## src/rtl/muldiv_if.sv

```systemverilog
// muldiv_if: request/response bundle between the core and the RV32M multiply/divide unit.
interface muldiv_if;
  logic        start;
  logic [2:0]  funct3;
  logic [31:0] rs1_data;
  logic [31:0] rs2_data;
  logic [4:0]  rd_addr;
  logic        busy;
  logic [31:0] Write_Data;
  logic [4:0]  Write_Adress;
  logic        Write_Enable;
  modport slave (input start, funct3, rs1_data, rs2_data, rd_addr,
                 output busy, Write_Data, Write_Adress, Write_Enable);
  modport master (output start, funct3, rs1_data, rs2_data, rd_addr,
                  input busy, Write_Data, Write_Adress, Write_Enable);
endinterface

```

## src/rtl/muldiv_unit.sv

```systemverilog
// muldiv_unit: iterative RV32M multiply/divide, fixed 33-cycle latency from accept to register-file write.
module muldiv_unit (
  input logic      clock,
  input logic      reset,
  muldiv_if.slave  bus
);
  typedef enum logic [1:0] {IDLE, CALC, DONE} state_t;
  state_t state_q, state_d;
  logic [2:0]  op_q;
  logic [4:0]  rd_q, cnt_q, wa_q;
  logic [31:0] sh_q, m_q, wd_q;
  logic [63:0] acc_q;
  logic        negr_q, nega_q;
  logic        sa, sb, na, nb, ge;
  logic [31:0] mag_a, mag_b, nr, quo, rem, res;
  logic [32:0] r33;
  logic [63:0] acc_next, prod;
  always_comb begin
    sa = bus.funct3 inside {3'b001, 3'b010, 3'b100, 3'b110};
    sb = bus.funct3 inside {3'b001, 3'b100, 3'b110};
    na = sa & bus.rs1_data[31];
    nb = sb & bus.rs2_data[31];
    mag_a = na ? -bus.rs1_data : bus.rs1_data;
    mag_b = nb ? -bus.rs2_data : bus.rs2_data;
    // MSB-first: multiply accumulates acc*2 + bit*m, divide shifts a dividend bit into the remainder
    r33 = {acc_q[63:32], sh_q[31]};
    ge = r33 >= {1'b0, m_q};
    nr = ge ? r33[31:0] - m_q : r33[31:0];
    acc_next = op_q[2] ? {nr, acc_q[30:0], ge}
                       : {acc_q[62:0], 1'b0} + (sh_q[31] ? {32'b0, m_q} : 64'b0);
    prod = negr_q ? -acc_next : acc_next;
    quo = acc_next[31:0];
    rem = acc_next[63:32];
    res = !op_q[2] ? (op_q[1:0] == 2'b00 ? prod[31:0] : prod[63:32])
        : op_q[1]  ? (nega_q ? -rem : rem)
        : (m_q == '0 ? 32'hFFFF_FFFF : negr_q ? -quo : quo);
    state_d = state_q == IDLE ? (bus.start ? CALC : IDLE)
            : state_q == CALC ? (cnt_q == 5'd31 ? DONE : CALC)
            : IDLE;
  end
  always_ff @(posedge clock or negedge reset) begin
    if (!reset) begin
      state_q <= IDLE;
      op_q    <= '0;
      rd_q    <= '0;
      cnt_q   <= '0;
      sh_q    <= '0;
      m_q     <= '0;
      acc_q   <= '0;
      negr_q  <= 1'b0;
      nega_q  <= 1'b0;
      wd_q    <= '0;
      wa_q    <= '0;
    end else begin
      state_q <= state_d;
      if (state_q == IDLE && bus.start) begin
        op_q   <= bus.funct3;
        rd_q   <= bus.rd_addr;
        cnt_q  <= '0;
        sh_q   <= mag_a;
        m_q    <= mag_b;
        acc_q  <= '0;
        negr_q <= na ^ nb;
        nega_q <= na;
      end else if (state_q == CALC) begin
        cnt_q <= cnt_q + 5'd1;
        sh_q  <= {sh_q[30:0], 1'b0};
        acc_q <= acc_next;
        if (cnt_q == 5'd31) begin
          wd_q <= res;
          wa_q <= rd_q;
        end
      end
    end
  end
  assign bus.busy         = state_q != IDLE;
  assign bus.Write_Data   = wd_q;
  assign bus.Write_Adress = wa_q;
  assign bus.Write_Enable = state_q == DONE && wa_q != '0;
endmodule

```

## src/flat_wrapper.sv

```systemverilog
// flat-port wrapper written by rule: the top's interface ports become plain ports
module muldiv_unit_flat 
  (clock, reset, bus_start, bus_funct3, bus_rs1_data, bus_rs2_data, bus_rd_addr, bus_busy, bus_Write_Data, bus_Write_Adress, bus_Write_Enable);
  muldiv_if bus_i ();
  input logic clock;
  input logic reset;
  input wire logic [$bits(bus_i.start)-1:0] bus_start;
  input wire logic [$bits(bus_i.funct3)-1:0] bus_funct3;
  input wire logic [$bits(bus_i.rs1_data)-1:0] bus_rs1_data;
  input wire logic [$bits(bus_i.rs2_data)-1:0] bus_rs2_data;
  input wire logic [$bits(bus_i.rd_addr)-1:0] bus_rd_addr;
  output wire logic [$bits(bus_i.busy)-1:0] bus_busy;
  output wire logic [$bits(bus_i.Write_Data)-1:0] bus_Write_Data;
  output wire logic [$bits(bus_i.Write_Adress)-1:0] bus_Write_Adress;
  output wire logic [$bits(bus_i.Write_Enable)-1:0] bus_Write_Enable;
  assign bus_i.start = bus_start;
  assign bus_i.funct3 = bus_funct3;
  assign bus_i.rs1_data = bus_rs1_data;
  assign bus_i.rs2_data = bus_rs2_data;
  assign bus_i.rd_addr = bus_rd_addr;
  assign bus_busy = bus_i.busy;
  assign bus_Write_Data = bus_i.Write_Data;
  assign bus_Write_Adress = bus_i.Write_Adress;
  assign bus_Write_Enable = bus_i.Write_Enable;
  muldiv_unit u_core (.clock(clock), .reset(reset), .bus(bus_i));
endmodule
```

## config.mk

```make
export PLATFORM = ihp-sg13g2
export DESIGN_NAME = muldiv_unit_flat
export DESIGN_NICKNAME = d
export VERILOG_FILES = /design/src/rtl/muldiv_if.sv /design/src/rtl/muldiv_unit.sv /design/src/flat_wrapper.sv
export SDC_FILE = /design/constraint.sdc
export NUM_CORES = 1
export LEC_CHECK = 0
export BUFFER_PORTS_ARGS = -buffer_cell sg13g2_buf_2
export CAP_MARGIN = 15
export CORE_MARGIN = 25
export CORE_UTILIZATION = 35
export CTS_BUF_LIST = sg13g2_buf_2 sg13g2_buf_4 sg13g2_buf_8
export DETAILED_ROUTE_END_ITERATION = 16
export GPL_TIMING_DRIVEN = 0
export PLACE_DENSITY_LB_ADDON = 0.3
export REMOVE_ABC_BUFFERS = 1
export SYNTH_ARGS = -nofsm -noshare
export SYNTH_HDL_FRONTEND = slang
export SYNTH_SLANG_ARGS = --single-unit
```

## constraint.sdc

```tcl
create_clock -name clock -period 5.6 [get_ports clock]
set_clock_uncertainty 0.2 [all_clocks]
set_input_delay 0.56 -clock clock [delete_from_list [all_inputs] [get_ports clock]]
set_output_delay 0.56 -clock clock [all_outputs]
set_load 0.05 [all_outputs]
```

* Word level (Yosys, flattened, before mapping)
Index checks and enable logic that the tools add are counted. Widths: inputs -> output; s select.
Word-level totals: bits in registers 182, output and inout port bits 39, word-level logic and storage cells 64
Cells by class: add/sub/neg operators 8, $lt $le $gt $ge 1, eq/ne operators 7, muxes and demuxes 22, bitwise logic cells 4, reductions and logical operators 11
Operators by type and width (number):
- $mux 32 | 12
- $mux 64 | 4
- $neg 32->32 | 4
- $add 64x64->64 | 1
- $neg 64->64 | 1
- $ge 33x32->1 | 1
- $logic_not 32->1 | 1
- $sub 32x32->32 | 1
- $mux 5 | 2
- $eq 3x3->1 const B | 2
- $mux 2 | 3
- $add 5x1->5 const B | 1
- $eq 5x5->1 const B | 1
- $reduce_bool 5->1 | 1
- $logic_not 2->1 | 2
- $reduce_bool 2->1 | 2
- $reduce_bool 4->1 | 1
- $eq 3x1->1 const B | 1
- $eq 3x2->1 const B | 1
- $reduce_and 3->1 | 1
- $reduce_bool 3->1 | 1
- $and 1x1->1 | 2
- $eq 2x1->1 const B | 1
- $eq 2x2->1 const B | 1
- other kinds (4) | 5

* Depth between registers and ports, before layout
Gate-level depths: netlist of run 1.
depth in word-level cells 8, mapped depth 30, mapped depth without buffers 19

* Worst setup path before layout of run 1
No wires, ideal clock.
path kind register to register, start point reg u_core.m_q[4], end point reg u_core.wd_q[30] (netlist: u_core.bus.Write_Data[30]), library setup time 116 ps, arrival time 3308 ps, data required time 5284 ps, path slack 1976 ps, cell stages (with the launch flop) 29, path buffers 10, path through dfrbpq_1 > buf_8 > nand2b_2 > nand2_1 > a21o_2 > buf_8 > a221oi_1 > a221oi_1 > a21o_2 > buf_8 > a221oi_1 > buf_2 > and4_1 > buf_2 > and4_1 > buf_2 > nand4_1 > buf_2 > nor4_2 > nand4_1 > buf_2 > or3_1 > buf_4 > buf_4 > o21ai_1 > xor2_1 > a21oi_1 > nor3_1 > or3_1
On the way: longest elaborated chain between the ends 8, elaborated cells between the ends (all ways) 17
Ends and longest elaborated chain:
- start, declared | RTL line muldiv_unit.sv:11 | logic [31:0] sh_q, m_q, wd_q;
- start signal, assigned | RTL line muldiv_unit.sv:61 | m_q <= mag_b;
- $mux 32 | RTL line muldiv_unit.sv:30 | : {acc_q[62:0], 1'b0} + (sh_q[31] ? {32'b0, m_q} : 64'b0);
- $add 64x64->64 | RTL line muldiv_unit.sv:30
- $mux 64 | RTL line muldiv_unit.sv:29 | acc_next = op_q[2] ? {nr, acc_q[30:0], ge}
- $neg 32->32 | RTL line muldiv_unit.sv:36 | : (m_q == '0 ? 32'hFFFF_FFFF : negr_q ? -quo : quo);
- $mux 32 (2 in series) | RTL line muldiv_unit.sv:36
- $mux 32 | RTL line muldiv_unit.sv:35 | : op_q[1] ? (nega_q ? -rem : rem)
- $mux 32 (*) | RTL line muldiv_unit.sv:34 | res = !op_q[2] ? (op_q[1:0] == 2'b00 ? prod[31:0] : prod[63:32])
- end signal, assigned | RTL line muldiv_unit.sv:70 | wd_q <= res;
- end, declared | RTL line muldiv_unit.sv:11
Every way passes the cells marked *; elsewhere a longest branch is shown, timed or not. A chain may end at the register's enable or synchronous reset.

* Final worst setup path of run 1
start point reg u_core.sh_q[31], end point reg u_core.wd_q[31] (netlist: u_core.bus.Write_Data[31])
On the way: longest elaborated chain between the ends 8, elaborated cells between the ends (all ways) 16
Ends and longest elaborated chain:
- start, declared | RTL line muldiv_unit.sv:11
- start signal, assigned | RTL line muldiv_unit.sv:60 | sh_q <= mag_a;
- start signal, assigned | RTL line muldiv_unit.sv:67 | sh_q <= {sh_q[30:0], 1'b0};
- $mux 32 | RTL line muldiv_unit.sv:30
- $add 64x64->64 | RTL line muldiv_unit.sv:30
- $mux 64 (*) | RTL line muldiv_unit.sv:29
- $neg 32->32 | RTL line muldiv_unit.sv:36
- $mux 32 (2 in series) | RTL line muldiv_unit.sv:36
- $mux 32 | RTL line muldiv_unit.sv:35
- $mux 32 (*) | RTL line muldiv_unit.sv:34
Marked as above.

==> results of run 1 <==
-- power breakdown --
part           switching, mW  total, mW  internal [mW]
logic                   4.29       6.75           2.46
clock network          0.430       1.08          0.647
registers              0.319       2.90           2.59
total                   5.04       10.7           5.69
-- cell families after synthesis --
| kind of cell | after synthesis |
|---|---|
| AO/OA/AOI/OAI | 673 |
| XOR/XNOR | 267 |
| multiplexers | 57 |
| flip-flops | 182 |
| AND/OR/NAND/NOR | 1126 |
| buffers and inverters | 465 |
-- final cells by class --
class / instances / area, sq um
clock buffers: 49 / 1160
clock inverters: 10 / 54.4
fillers: 6457 / 60800
inverters: 94 / 521
multi-input cells: 2123 / 21500
flip-flops and latches: 182 / 8920
repair buffers: 474 / 3740
-- metrics by stage --
step / std cells / worst slack [ns] / TNS, ns
6_report: 2932 / 0.274 / 0
5_1_grt: 2932 / -0.0300 / -0.0300
4_1_cts: 2903 / 0.0292 / 0
3_5_place_dp: 2831 / -0.722 / -15.99
3_3_place_gp: 2512 / -2.52 / -88.82
2_1_floorplan: 2399 / 0.567 / 0
-- layout by cell type, fill, tap and decap left out, types with 34 or more instances in the layout --
master and instances:
o21ai_1 336, a22oi_1 69, nor3_1 74, and2_1 65, buf_8 52, nand4_1 62, nor2_1 195, mux2_1 57
nor2b_1 40, dfrbpq_1 182, xor2_1 97, buf_2 123, nand2_1 315, nor4_1 34, nand3_1 159, a21o_1 50
nand2b_1 67, a21oi_1 161, xnor2_1 170, a221oi_1 49, inv_1 101, buf_1 344
-- state kept, by name, summed over array words and instances, names as in the netlist --
register and cells:
u_core.bus.Write_Data 32, u_core.bus.Write_Adress 5, u_core.nega_q 1, u_core.cnt_q 5, u_core.rd_q 5, u_core.negr_q 1
u_core.m_q 32, u_core.state_q 2, u_core.op_q 3, u_core.acc_q 64, u_core.sh_q 32
-- routing by layer --
layer   global-route usage  up-vias  wire length (microns)
Metal5            0.000361        -                    212
Metal1                   -     9886                      -
Metal2               0.222     9604                  45900
Metal4              0.0128       25                   8940
Metal3               0.155     1078                  44100
-- timing repair --
action | CTS | global route
pin swaps | 8 | 11
setup buffers | 13 | 29
setup endpoints to repair | 32 | 32
gates resized for setup | 3 | 4
-- how the worst min path moves through the flow --
stage | from | slack (ns) | endpoint
2_1_floorplan | u_core.rd_q[2] | 0.06 | u_core.bus.Write_Adress[2]
3_3_place_gp | u_core.bus.Write_Data[24] | 0.07 | u_core.bus.Write_Data[24]
3_5_place_dp | u_core.bus.Write_Data[14] | 0.08 | u_core.bus.Write_Data[14]
4_1_cts | u_core.bus.Write_Data[24] | 0.09 | u_core.bus.Write_Data[24]
5_1_grt | u_core.bus.Write_Data[24] | 0.09 | u_core.bus.Write_Data[24]
6_report | u_core.bus.Write_Data[25] | 0.08 | u_core.bus.Write_Data[25]
-- worst max-delay path: stages, from the launching register on --
cell	delay (ns)
dfrbpq_1	0.28
buf_1	0.22
buf_1	0.22
buf_1	0.23
nand2b_2	0.16
a221oi_1	0.10
o21ai_1	0.20
nand4_1	0.22
a221oi_1	0.29
a21o_2	0.25
a21o_1	0.18
buf_1	0.24
buf_1	0.26
a22oi_1	0.14
xor2_1	0.17
nand4_1	0.18
nor4_2	0.21
buf_8	0.12
nand4_1	0.11
buf_4	0.13
nor4_2	0.26
nand3_1	0.14
buf_2	0.12
nand2b_2	0.13
o21ai_1	0.12
xor2_1	0.15
a21oi_2	0.09
nor3_2	0.08
==> results_dict.tcl, run 1 <==
set metrics [dict create \
    status "complete, but fails checks" \
    violations "max-fanout violations" \
    clockBufferDepth 3 \
    cts_hold_buf 0 \
    wl_microns 99200 \
    path_clk_slew_ns 0.03 \
    max_cap_viol_count 0 \
    r2r_end "u_core.bus.Write_Data[31]" \
    fmax_ghz 0.188 \
    post-route-period-util 0.951 \
    yosys_warnings 1 \
    reg2reg_slack_ns 0.27 \
    synth_compound_area_frac 0.196 \
    drv_fanout 1 \
    cts_buffers 49 \
    wl_per_cell_microns 33.8 \
    yosysSeqAreaShare 0.260 \
    cp.required_ns 5.62 \
    drive_gt1_frac 0.0703 \
    viasPerCell 7.02 \
    grt_usage 0.0957 \
    ys_ff_latch 182 \
    postSynthAreaPerCell_sq_um 12.4 \
    ir_worst_vdd_v 0.00763 \
    p_total_mw 10.7 \
    ant_nets 0 \
    syn_area_sq_mm 0.0342 \
    tritoncts "done" \
    grt_pass1_wl_microns 145000 \
    synth-xor-area-share 0.113 \
    initial_core_util 0.354 \
    power_density_mw_per_mm2 299 \
    synth.most_common_cell "o21ai_1" \
    portBuffers 113 \
    grt_max_degree 17 \
    grt_pass1_vias 19670 \
    synthSimpleGateAreaFrac 0.289 \
    ys.flop_type "dfrbpq_1" \
    worst_slew_pin_slew_ns 0.443 \
    well_tap_count 0 \
    final_max_slew_viol_count 0 \
    dp_hpwl_microns 79800 \
    crit_arrival_ns 5.35 \
    dieArea_sq_mm 0.132 \
    cts.sinks 182 \
    whs_ns 0.0799 \
    drt_iter0_drc 1704 \
    muxShareOfSynthArea 0.0302 \
    synth_comb_area_leader "simple AND/OR/NAND/NOR gates" \
    grt_antenna_before_repair 0 \
    dr.pass1.iters 6 \
    rsz0062_at_grt "true" \
    synthTopCellsByArea "dfrbpq_1 (26%), o21ai_1 (8.9%), xnor2_1 (7.2%), nand2_1 (6.7%), buf_1 (4.9%)" \
    hold_class "register to register" \
    overflow 0 \
    drcViolationCount 0 \
    fin_util 0.372 \
    place_congestion 0.501 \
    final_hold_viol_count 0 \
    leakage_nw 3920 \
    yosysTopAreaCellShare 0.260 \
    end_kind "register" \
    syn2layout_area_growth_pct 4.93 \
    rows 82 \
    syn-instance-count 2770 \
    insertion_delay_ns 0.35 \
    placed_area_sq_mm 0.0343 \
    cp-startpoint "u_core.sh_q[31]" \
    crit_path_max_fanout 8 \
    ys_types 38 \
    vias 20593 \
    htreeDepth 5 \
    fin_area_sq_mm 0.0359 \
    yosysTopAreaCell "dfrbpq_1" \
    endpoint "u_core.bus.Write_Data[31]" \
    cts-root-buf "buf_8" \
    boundaryPins 114 \
    rr_worst_depth 27 \
    max_slew_margin 0.823 \
    setup_viol 0 \
    nets 2999 \
    crit_type "register to register" \
    antenna_cells 0 \
    die_x_microns 363 \
    r2r-start "u_core.sh_q[31]" \
    holdPathStages 2 \
    ys_top_cells_by_count "o21ai_1 (336), nand2_1 (315), buf_1 (233), nor2_1 (195), dfrbpq_1 (182)" \
    start_kind "register" \
    fp.dieH_microns 363 \
    core_region_area_sq_mm 0.0967 \
    fin_crit_ns 5.33 \
]
No activity file was read; power rests on OpenSTA's default activity.
==> run 2, diff against run 1 <==
--- a/config.mk
+++ b/config.mk
@@ -5,6 +5,7 @@
 export SDC_FILE = /design/constraint.sdc
 export NUM_CORES = 1
 export LEC_CHECK = 0
+export ABC_AREA = 1
 export BUFFER_PORTS_ARGS = -buffer_cell sg13g2_buf_2
 export CAP_MARGIN = 15
 export CORE_MARGIN = 25
==> run 2 against run 1 <==
The flow still finishes with violations (max-fanout violations); register-to-register slack better by 0.17 ns; non-clock buffer count is 124 lower; global-route usage is 0.73 points lower; design area is 11% lower; setup slack better by 0.17 ns; synthesized cell count is 7.5% lower; clock-buffer cell count stayed put; via count is 15% lower; die area is 12% lower; cell count is 5.4% lower.
==> results_dict.tcl, run 2 <==
set metrics [dict create \
    vias 17462 \
    cp.required_ns 5.61 \
    post-route-period-util 0.922 \
    synth.most_common_cell "nand2_1" \
    clockBufferDepth 3 \
    wl_metal3_microns 37800 \
    multiInputGateArea_sq_mm 0.0173 \
    antenna_cells 0 \
    yosysTopAreaCellShare 0.301 \
    grt_pass1_vias 16643 \
    dp_hpwl_microns 64800 \
    yosys_warnings 1 \
    drcViolationCount 0 \
    drive_gt1_frac 0.0984 \
    postSynthAreaPerCell_sq_um 11.6 \
    crit_path_max_fanout 8 \
    drt_iter0_drc 1113 \
    rsz0062_at_grt "true" \
    wl_metal2_microns 37700 \
    grt_max_degree 17 \
    dieArea_sq_mm 0.116 \
    max_stage_delay_ns 0.25 \
    grt_pass1_wl_microns 120000 \
    final_max_slew_viol_count 0 \
    layout_commonest_cell "nand2_1" \
    crit_arrival_ns 5.17 \
    core_region_area_sq_mm 0.0834 \
    reg2reg_slack_ns 0.44 \
    yosysTopAreaCell "dfrbpq_1" \
    grt_antenna_before_repair 0 \
    largest_reg_flops 64 \
    tritoncts "done" \
    ys_types 39 \
    rows 76 \
    final_hold_viol_count 0 \
    crit_slowest_cell "dfrbpq_2" \
    nets 2840 \
    fill_cells 5547 \
    syn2layout_area_growth_pct 7.70 \
    initial_core_util 0.355 \
    ant_nets 0 \
    end_kind "register" \
    boundaryPins 114 \
    fmax_ghz 0.194 \
    syn-instance-count 2561 \
    regArea_sq_mm 0.00892 \
    cts.sinks 182 \
    ys_ff_latch 182 \
    final_cell_mix "nand2_1 (445), inv_1 (290), o21ai_1 (274)" \
    place_congestion 0.501 \
    grt_usage 0.0884 \
    holdPathStages 2 \
    wl_microns 80000 \
    setup_viol 0 \
    ys.flop_type "dfrbpq_1" \
    dr.pass1.iters 5 \
    yosysSeqAreaShare 0.301 \
    well_tap_count 0 \
    regMostFlops "u_core.acc_q" \
    hold_class "register to register" \
    cts-root-buf "buf_8" \
    violations "max-fanout violations" \
    fp.dieH_microns 341 \
    htreeDepth 5 \
    viasPerCell 6.30 \
    die_x_microns 341 \
    synthTopCellsByArea "dfrbpq_1 (30%), nand2_1 (11%), o21ai_1 (8.4%), a21oi_1 (8.1%), nor2_1 (6.3%)" \
    fin_util 0.382 \
    fin_crit_ns 5.16 \
    wl_per_cell_microns 28.9 \
    path_clk_slew_ns 0.03 \
    crit_type "register to register" \
    start_kind "register" \
    rr_worst_depth 57 \
    max_cap_viol_count 0 \
    max_slew_margin 0.718 \
    status "complete, but fails checks" \
    drv_fanout 1 \
    syn_area_sq_mm 0.0296 \
    insertion_delay_ns 0.33 \
    cts_buffers 49 \
    portBuffers 113 \
    ys_top_cells_by_count "nand2_1 (448), inv_1 (280), o21ai_1 (274), a21oi_1 (264), nor2_1 (257)" \
    path_common_cell "nand2_2" \
    wl_metal4_microns 4420 \
    overflow 0 \
    worst_slew_pin_slew_ns 0.708 \
]
## run 2: metal layers
metal   track usage  share of wire  up-vias
Metal2        0.205           0.47     7973
Metal4      0.00280          0.055       10
Metal5            0         0.0010        -
Metal3        0.151           0.47      670
Metal1            -              -     8809
## run 2: per-stage QoR
step	setup WS [ns]	hold WS, ns	instance area, sq um	instances	TNS, ns
global placement	-2.33	0.0760	28900	2477	-210.98
global route	0.00157	0.104	31900	2773	0
floorplan	0.707	0.0646	27800	2364	0
finish	0.439	0.0901	31900	2773	0
detailed placement	-0.613	0.0829	30400	2694	-12.65
CTS	0.0991	0.0900	31800	2765	0
## run 2: timing repair
action                                  in CTS  in global routing
setup buffers                               12                  9
endpoints found under the setup margin      32                 32
pin swaps                                    4                  7
cloned                                       0                  0
resized for setup                            3                 11
hold buffers                                 0                  0
## run 2: path summary, 6_finish.rpt
kind,from,to
worst min register to register,u_core.cnt_q[2],u_core.cnt_q[2]
max in group asynchronous,reset,u_core.acc_q[28]
worst max-delay path,u_core.sh_q[31],u_core.bus.Write_Data[26]
worst min-delay path,u_core.cnt_q[2],u_core.cnt_q[2]
worst max register to register,u_core.sh_q[31],u_core.bus.Write_Data[26]
min in group asynchronous,reset,u_core.bus.Write_Data[9]
## run 2: final cells by class
| class | instances | share of cell area |
|---|---|---|
| clock buffers | 49 | 0.0362 |
| clock inverters | 10 | 0.00171 |
| inverters | 288 | 0.0510 |
| multi-input cells | 1894 | 0.543 |
| flip-flops and latches | 182 | 0.280 |
| repair buffers | 350 | 0.0887 |
## run 2: worst max-delay path: cells and delay by family, from the launching register on
kind,cells,cell delay (ns)
simple gates,44,3.24
compound gates,3,0.26
flops,1,0.25
buf+inv,10,1.08
## run 2: cells by family (layout without fill, tap and decap cells)
kind of cell / after synthesis / count (layout) / share of synthesized area
compound gates: 588 / 588 / 0.185
simple gates: 1144 / 1144 / 0.319
xor+xnor: 160 / 160 / 0.0784
buf+inv: 485 / 697 / 0.115
mux: 2 / 2 / 0.00123
flops: 182 / 182 / 0.301
Power of run 2 is not shown: default switching activity piles up to over one toggle a cycle in this logic, so the estimate is an artifact.
